===== src/rtl/return_addr_stack_if.sv =====
// Bundle between the control unit and the return-address stack.
// The control unit drives the master side; the stack is the slave.
interface return_addr_stack_if #(
    parameter int unsigned AW    = 8,
    parameter int unsigned DEPTH = 8,
    parameter int unsigned PTR_W = 3
);
    logic             push_en;
    logic [AW-1:0]    push_addr;
    logic             pop_en;
    logic             clr_err;
    logic [AW-1:0]    ret_addr;
    logic             ret_valid;
    logic [AW-1:0]    top_addr;
    logic [PTR_W:0]   count;
    logic             empty;
    logic             full;
    logic             overflow;
    logic             underflow;

    modport master (
        output push_en, push_addr, pop_en, clr_err,
        input  ret_addr, ret_valid, top_addr, count, empty, full, overflow, underflow
    );

    modport slave (
        input  push_en, push_addr, pop_en, clr_err,
        output ret_addr, ret_valid, top_addr, count, empty, full, overflow, underflow
    );
endinterface


===== src/rtl/return_addr_stack.sv =====
// Return-address stack: CALL pushes a PC, RET pops it with one cycle of latency.
// Define RAS_WRAP_EN to make a push while full overwrite the oldest entry.
module return_addr_stack #(
    parameter int unsigned AW    = 8,
    parameter int unsigned DEPTH = 8,
    parameter int unsigned PTR_W = 3
) (
    input  logic                 i_clk,
    input  logic                 i_rst,
    return_addr_stack_if.slave   bus
);
    localparam logic [PTR_W:0]   CNT_FULL = (PTR_W + 1)'(DEPTH);
    localparam logic [PTR_W:0]   CNT_ONE  = (PTR_W + 1)'(1);
    localparam logic [PTR_W-1:0] PTR_ONE  = PTR_W'(1);

    logic [AW-1:0]    r_mem [DEPTH];
    logic [PTR_W-1:0] r_ptr;
    logic [PTR_W:0]   r_count;
    logic [AW-1:0]    r_ret_addr;
    logic             r_ret_valid;
    logic             r_ovf;
    logic             r_udf;

    logic [PTR_W-1:0] w_ptr_nxt;
    logic [PTR_W:0]   w_count_nxt;
    logic [AW-1:0]    w_ret_addr_nxt;
    logic             w_ret_valid_nxt;
    logic             w_ovf_set;
    logic             w_udf_set;
    logic             w_wr_en;
    logic [PTR_W-1:0] w_wr_idx;
    logic [PTR_W-1:0] w_top_idx;
    logic             w_empty;
    logic             w_full;

    assign w_empty   = (r_count == '0);
    assign w_full    = (r_count == CNT_FULL);
    assign w_top_idx = r_ptr - PTR_ONE;

    always_comb begin
        w_ptr_nxt       = r_ptr;
        w_count_nxt     = r_count;
        w_ret_addr_nxt  = r_ret_addr;
        w_ret_valid_nxt = 1'b0;
        w_ovf_set       = 1'b0;
        w_udf_set       = 1'b0;
        w_wr_en         = 1'b0;
        w_wr_idx        = r_ptr;
        case ({bus.push_en, bus.pop_en})
            2'b10: begin
                if (!w_full) begin
                    w_wr_en     = 1'b1;
                    w_ptr_nxt   = r_ptr + PTR_ONE;
                    w_count_nxt = r_count + CNT_ONE;
                end else begin
                    w_ovf_set = 1'b1;
`ifdef RAS_WRAP_EN
                    // When full, ptr already points at the oldest slot.
                    w_wr_en   = 1'b1;
                    w_ptr_nxt = r_ptr + PTR_ONE;
`endif
                end
            end
            2'b01: begin
                if (!w_empty) begin
                    w_ret_addr_nxt  = r_mem[w_top_idx];
                    w_ret_valid_nxt = 1'b1;
                    w_ptr_nxt       = w_top_idx;
                    w_count_nxt     = r_count - CNT_ONE;
                end else begin
                    w_udf_set = 1'b1;
                end
            end
            2'b11: begin
                w_ret_valid_nxt = 1'b1;
                if (!w_empty) begin
                    // RET followed by CALL: replace the top in place.
                    w_ret_addr_nxt = r_mem[w_top_idx];
                    w_wr_en        = 1'b1;
                    w_wr_idx       = w_top_idx;
                end else begin
                    w_ret_addr_nxt = bus.push_addr;
                end
            end
            default: ;
        endcase
    end

    always_ff @(posedge i_clk or posedge i_rst) begin
        if (i_rst) begin
            r_ptr       <= '0;
            r_count     <= '0;
            r_ret_addr  <= '0;
            r_ret_valid <= 1'b0;
            r_ovf       <= 1'b0;
            r_udf       <= 1'b0;
        end else begin
            r_ptr       <= w_ptr_nxt;
            r_count     <= w_count_nxt;
            r_ret_addr  <= w_ret_addr_nxt;
            r_ret_valid <= w_ret_valid_nxt;
            r_ovf       <= w_ovf_set | (r_ovf & ~bus.clr_err);
            r_udf       <= w_udf_set | (r_udf & ~bus.clr_err);
        end
    end

    always_ff @(posedge i_clk) begin
        if (w_wr_en) begin
            r_mem[w_wr_idx] <= bus.push_addr;
        end
    end

    assign bus.ret_addr  = r_ret_addr;
    assign bus.ret_valid = r_ret_valid;
    assign bus.top_addr  = w_empty ? '0 : r_mem[w_top_idx];
    assign bus.count     = r_count;
    assign bus.empty     = w_empty;
    assign bus.full      = w_full;
    assign bus.overflow  = r_ovf;
    assign bus.underflow = r_udf;
endmodule


===== src/flat_wrapper.sv =====
// flat-port wrapper written by rule: the top's interface ports become plain ports
module return_addr_stack_flat 
#(
    parameter int unsigned AW    = 8,
    parameter int unsigned DEPTH = 8,
    parameter int unsigned PTR_W = 3
)
  (i_clk, i_rst, bus_push_en, bus_push_addr, bus_pop_en, bus_clr_err, bus_ret_addr, bus_ret_valid, bus_top_addr, bus_count, bus_empty, bus_full, bus_overflow, bus_underflow);
  return_addr_stack_if #(.AW(AW), .DEPTH(DEPTH), .PTR_W(PTR_W)) bus_i ();
  input  logic i_clk;
  input  logic i_rst;
  input wire logic [$bits(bus_i.push_en)-1:0] bus_push_en;
  input wire logic [$bits(bus_i.push_addr)-1:0] bus_push_addr;
  input wire logic [$bits(bus_i.pop_en)-1:0] bus_pop_en;
  input wire logic [$bits(bus_i.clr_err)-1:0] bus_clr_err;
  output wire logic [$bits(bus_i.ret_addr)-1:0] bus_ret_addr;
  output wire logic [$bits(bus_i.ret_valid)-1:0] bus_ret_valid;
  output wire logic [$bits(bus_i.top_addr)-1:0] bus_top_addr;
  output wire logic [$bits(bus_i.count)-1:0] bus_count;
  output wire logic [$bits(bus_i.empty)-1:0] bus_empty;
  output wire logic [$bits(bus_i.full)-1:0] bus_full;
  output wire logic [$bits(bus_i.overflow)-1:0] bus_overflow;
  output wire logic [$bits(bus_i.underflow)-1:0] bus_underflow;
  assign bus_i.push_en = bus_push_en;
  assign bus_i.push_addr = bus_push_addr;
  assign bus_i.pop_en = bus_pop_en;
  assign bus_i.clr_err = bus_clr_err;
  assign bus_ret_addr = bus_i.ret_addr;
  assign bus_ret_valid = bus_i.ret_valid;
  assign bus_top_addr = bus_i.top_addr;
  assign bus_count = bus_i.count;
  assign bus_empty = bus_i.empty;
  assign bus_full = bus_i.full;
  assign bus_overflow = bus_i.overflow;
  assign bus_underflow = bus_i.underflow;
  return_addr_stack #(.AW(AW), .DEPTH(DEPTH), .PTR_W(PTR_W)) u_core (.i_clk(i_clk), .i_rst(i_rst), .bus(bus_i));
endmodule

===== config.mk =====
export PLATFORM = asap7
export DESIGN_NAME = return_addr_stack_flat
export DESIGN_NICKNAME = d
export VERILOG_FILES = /design/src/rtl/return_addr_stack_if.sv /design/src/rtl/return_addr_stack.sv /design/src/flat_wrapper.sv
export SDC_FILE = /design/constraint.sdc
export NUM_CORES = 1
export LEC_CHECK = 0
export ABC_CLOCK_PERIOD_IN_PS = 369
export BUFFER_PORTS_ARGS = -buffer_cell BUFx2_ASAP7_75t_R
export CAP_MARGIN = 20
export CORE_MARGIN = 1.2
export CORE_UTILIZATION = 60
export CORNER = TC
export DETAILED_ROUTE_END_ITERATION = 16
export PLACE_DENSITY = 0.82
export SKIP_CTS_REPAIR_TIMING = 1
export SLEW_MARGIN = 15
export SYNTH_ARGS = -nofsm -noshare
export SYNTH_HDL_FRONTEND = slang
export SYNTH_SLANG_ARGS = --single-unit

===== constraint.sdc =====
# times in ps, capacitances in fF
create_clock -name i_clk -period 369 [get_ports i_clk]
set_input_delay 36.9 -clock i_clk [delete_from_list [all_inputs] [get_ports i_clk]]
set_output_delay 36.9 -clock i_clk [all_outputs]
set_load 1 [all_outputs]

After elaboration in Yosys (flattened, before gate mapping):

Memories as Yosys holds them, arrays and structs flattened.
Cells that the tools add are included.

* bits in latches: 0
* memories: 1
* bits of input ports: 13
* output and inout bits: 25
* word-level logic and storage cells: 49
* ROM bits: 0
* memory bits (writable): 64
* register bits after elaboration: 18

* reductions and logical operators: 6
* bitwise gates (word level): 5
* muxes and demuxes: 21
* shifts and indexed selects: 0
* $mul: 0
* equal/unequal tests: 6
* div/mod/pow operators: 0
* $add $sub $neg: 4
* order comparisons: 0

Memories
* u_core.r_mem: words 8, bits a word 8, rd ports 1, clocked after memory_dff 0, write ports 1, line return_addr_stack.sv:16 `logic [AW-1:0] r_mem [DEPTH];`

Operator list (count)
* $mux 8: 3
* $pmux 8 s2: 1
* $mux 3: 3
* $mux 1: 8
* $mux 4: 2
* $pmux 4 s2: 1
* $pmux 3 s2: 1
* $add 4x1->4 const B: 1
* $eq 2x2->1 const B: 2
* $eq 4x4->1 const B: 1
* $logic_not 4->1: 1
* $ne 2x2->1 const B: 2
* $pmux 1 s2: 2
* $reduce_and 2->1: 2
* $reduce_bool 2->1: 2
* $sub 4x1->4 const B: 1
* $add 3x1->3 const B: 1
* $reduce_and 3->1: 1
* $sub 3x1->3 const B: 1
* $and 1x1->1: 2
* $eq 2x1->1 const B: 1
* $or 1x1->1: 2
* $not 1->1: 1

Logic depth before layout (Yosys ltp):

* word-level depth: 5
* gate-level depth with buffers: 10

Worst setup path before layout:

OpenSTA, ideal clock, no wires.

* path kind: flip-flop to flip-flop
* start point: reg u_core.r_count[0] (netlist: u_core.bus.count[0])
* end point: mem u_core.r_mem[7][3]
* clock period less this slack: 314.0 ps
* stages on the path, launching flop included: 11
* path buffers: 3
* slack: 55.0 ps
* data arrival time: 295.8 ps
* required time: 350.8 ps
* cells stage by stage: DFFASRHQNx1 > AND3x2 > NAND2x2 > INVx4 > BUFx6f > OAI21x1 > AO21x1 > BUFx3 > BUFx2 > NAND2x1 > OA21x2

* cells in the longest elaborated chain, start to end: 5
* elaborated cells between the ends (all ways): 9
* classes of those cells: 1 x eq/ne; 7 x mux; 1 x reduce/logical

RTL lines
* start, declared: line return_addr_stack.sv:18 `logic [PTR_W:0] r_count;`
* start signal, assigned: line return_addr_stack.sv:99 `r_count <= w_count_nxt;`
* $logic_not 4->1 (*): line return_addr_stack.sv:36 `assign w_empty = (r_count == '0);`
* net bus_empty: line flat_wrapper.sv:20 `output wire logic [$bits(bus_i.empty)-1:0] bus_empty;`
* $mux 1: line return_addr_stack.sv:76 `if (!w_empty) begin`
* $pmux 1 s2: line return_addr_stack.sv:49 `case ({bus.push_en, bus.pop_en})`
* $mux 1: line return_addr_stack.sv:108 `if (w_wr_en) begin`
* $mux 1 (not written as such): line return_addr_stack.sv:109 `r_mem[w_wr_idx] <= bus.push_addr;`
* end, declared: line return_addr_stack.sv:16

Mark *: on every way through the listed nets, which the timed path passes. The rest lies on a longest branch.

Worst setup path after layout:

* start point: reg u_core.r_ptr[1]
* end point: out bus_top_addr[0]

* cells in the longest elaborated chain, start to end: 3

RTL lines
* start, declared: line return_addr_stack.sv:17 `logic [PTR_W-1:0] r_ptr;`
* start signal, assigned: line return_addr_stack.sv:98 `r_ptr <= w_ptr_nxt;`
* $sub 3x1->3: line return_addr_stack.sv:38 `assign w_top_idx = r_ptr - PTR_ONE;`
* $mem_v2 8x8
* $mux 8: line return_addr_stack.sv:115 `assign bus.top_addr = w_empty ? '0 : r_mem[w_top_idx];`
* end, declared: line flat_wrapper.sv:18 `output wire logic [$bits(bus_i.top_addr)-1:0] bus_top_addr;`

Every way passes these cells.

==> reports/results.txt <==
worst-path fanout max -> 11
Detail Placement HPWL -> 852 um
Clk Latency, worst-skew pair -> 68 ps
WL/cell -> 1.87 um
Core Area -> 101 um2
Die Wd -> 12.6 um
failing checks -> negative hold slack, negative setup slack
Yosys reg bits -> 82
post-synth cell types -> 31
Pre-antenna DRT Iters -> 4
Final min period -> 371 ps
RSZ-0062 raised after global routing -> yes
share of layout cells above drive strength 1 -> 0.354
routability-driven placement congestion ratio -> 0.600
required time of the critical path -> 332 ps
GRT Overall Usage -> 0.0905
status -> finished, violations left
CTS tree -> done
area share of the largest cell type after synthesis -> 0.302
leakage power -> 0.0552 uW
Worst R2R Path Depth -> 7
hold_ws -> -0.946 ps
largest net degree at the start of global routing -> 25
WP data arrival -> 334 ps
Worst slew margin -> 0.520
CTS Sinks -> 82
top-count cell post-synth -> DFFHQNx1
Area growth syn-to-layout -> 13.9%
Area contributors post-synth -> DFFHQNx1 (30%), DFFASRHQNx1 (11%), NAND2x1 (8.3%), AO21x1 (7.9%), OA21x2 (7.3%)
die footprint -> 158 um2
cell area after layout -> 70.4 um2
syn_area_per_cell -> 0.128 um2
Congestion Overflow GR -> 0
diode count -> 0
Via density -> 6.91
global-route wire length before repair -> 1890 um
via count -> 4371
I/O pins -> 38
H-tree depth -> 3
Clock Tree Root -> BUFx2
register area share after synthesis -> 0.412
critical path type -> register to output pin
Synth area leader -> DFFHQNx1
Area after DPL -> 66.4 um2
Clock Path Buffers -> 2
CTS clock-pin slew for the worst setup and hold paths -> 41 ps
max cap viols -> 0
worst vdd ir -> 0.00822 V
Starting DRT DRC Count -> 113
Die Y -> 12.6 um
flop2flop setup slack -> 25 ps
Layout Nets -> 568
residual DRC count -> 0
vias in the first global route -> 3939
total CTS buffers -> 9
Initial Util -> 0.613
worst r2r src -> u_core.bus.count[2]
Mapped Area -> 61.8 um2
Max Clock Freq -> 2700 MHz
DRT antenna net count -> 0
Slew Viols, Final -> 0
worst setup margin -> -1.80 ps
final hold vios -> 7
FF-to-FF End -> u_core.r_mem[3][3]
Setup violations, final -> 4
CP Capture Type -> output pin
Synth Instances -> 483
Synth warnings -> 1
number of cell rows -> 37
Buffers on Ports -> 37
pre-CTS setup slack -> 37.4 ps
crit start category -> register
Post-synth top cells -> DFFHQNx1 (64), INVx1 (59), NAND2x1 (59)
Post-synth ARST share -> 0.220
fin crit share -> 1.00
Final Skew -> 6.93 ps
final wirelength -> 1180 um
prevailing post-synth register cell -> DFFHQNx1
Slew @ Worst Pin -> 154 ps
Pwr Density -> 22200 nW/um2
Hold Crit Class -> input port to async pin
## per-layer routing
| layer | up-vias | wire length, um | global-route usage |
|---|---|---|---|
| M3 | 271 | 562 | 0.174 |
| M7 | - | 0 | 0 |
| M2 | 2354 | 465 | 0.212 |
| M5 | 0 | 24 | 0.0272 |
| M6 | 0 | 0 | 0 |
| M4 | 23 | 130 | 0.0276 |
| M1 | 1723 | - | - |
## worst max-delay path: stages, from the launching register on
cell and delay (ps):
DFFASRHQNx1 70, BUFx6f 27, BUFx6f 25, NAND2x1 9
OA211x2 36, OA21x2 24, AO21x1 27, AND2x2 22
BUFx2 19
## per-stage QoR
| stage | TNS, ps | util | hold WS [ps] | total power [uW] | cells |
|---|---|---|---|---|---|
| finish | -6.29 | 0.698 | -0.946 | 1560 | 633 |
| global route | -102 | 0.698 | 1.09 | 1610 | 633 |
| CTS | -337 | 0.676 | -14.9 | 1510 | 612 |
| detailed placement | 0 | 0.658 | 54.8 | 1350 | 596 |
| global placement | 0 | 0.658 | 52.8 | 1340 | 596 |
| floorplan | 0 | - | 47.7 | 1210 | 500 |
## sequential cells by signal, summed over array words and instances, names as in the netlist
name	flops
u_core.r_ptr	3
u_core.bus.ret_addr	8
u_core.bus.overflow	1
u_core.bus.underflow	1
u_core.bus.ret_valid	1
u_core.r_mem	64
u_core.bus.count	4
## cells by family after synthesis
kind of cell	after synthesis	synth area share
DFF	82	0.412
buffers and inverters	91	0.0842
and+or+nand+nor	144	0.208
xor gates and xnor gates	8	0.0208
AOI/OAI and AO/OA	156	0.271
other	1	0.000708
adders and majority gates	1	0.00330
## cell type report
cell class	count	area (um2)
Tap cell	74	2.16
Timing Repair Buffer	74	6.37
Clock inverter	2	0.175
Multi-Input combinational cell	309	31.1
Sequential cell	82	25.5
Tie cell	18	0.787
Fill cell	497	30.4
Inverter	60	2.70
Clock buffer	14	1.62
## placed cells by master, fill, tap and decap left out, types with 2 or more instances in the layout
cell and n:
INVx1 57, OAI21x1 3, INVx2 2, BUFx6f 3, OR4x1 3, OR3x1 7, OA211x2 25, AO21x1 56
AO32x1 2, NAND2x2 3, BUFx12f 2, BUFx3 20, DFFASRHQNx1 18, DFFHQNx1 64, AOI22x1 7, TIEHIx1 18
OA21x2 44, NOR2x1 25, AND3x1 27, BUFx2 58, XNOR2x2 8, AND2x2 17, OR2x2 2, AO211x2 4
AOI21x1 12, BUFx4f 2, NAND2x1 58
## worst max-delay path by stage
stage                         from                  to  slack [ps]
2_1_floorplan  u_core.bus.count[0]  u_core.r_mem[7][3]          55
3_3_place_gp       u_core.r_ptr[1]     bus_top_addr[0]          37
3_5_place_dp   u_core.bus.count[2]  u_core.r_mem[3][3]          37
4_1_cts            u_core.r_ptr[1]     bus_top_addr[0]         -44
5_1_grt            u_core.r_ptr[1]     bus_top_addr[5]         -16
6_report           u_core.r_ptr[1]     bus_top_addr[0]          -2
## where the power goes
part / total, uW / internal, uW / leakage, uW / switching, uW
combinational: 843 / 457 / 0.0353 / 387
clock: 171 / 79.6 / 0.00222 / 91.2
sequential: 546 / 470 / 0.0177 / 76.0
No activity file was read; power rests on OpenSTA's default activity.
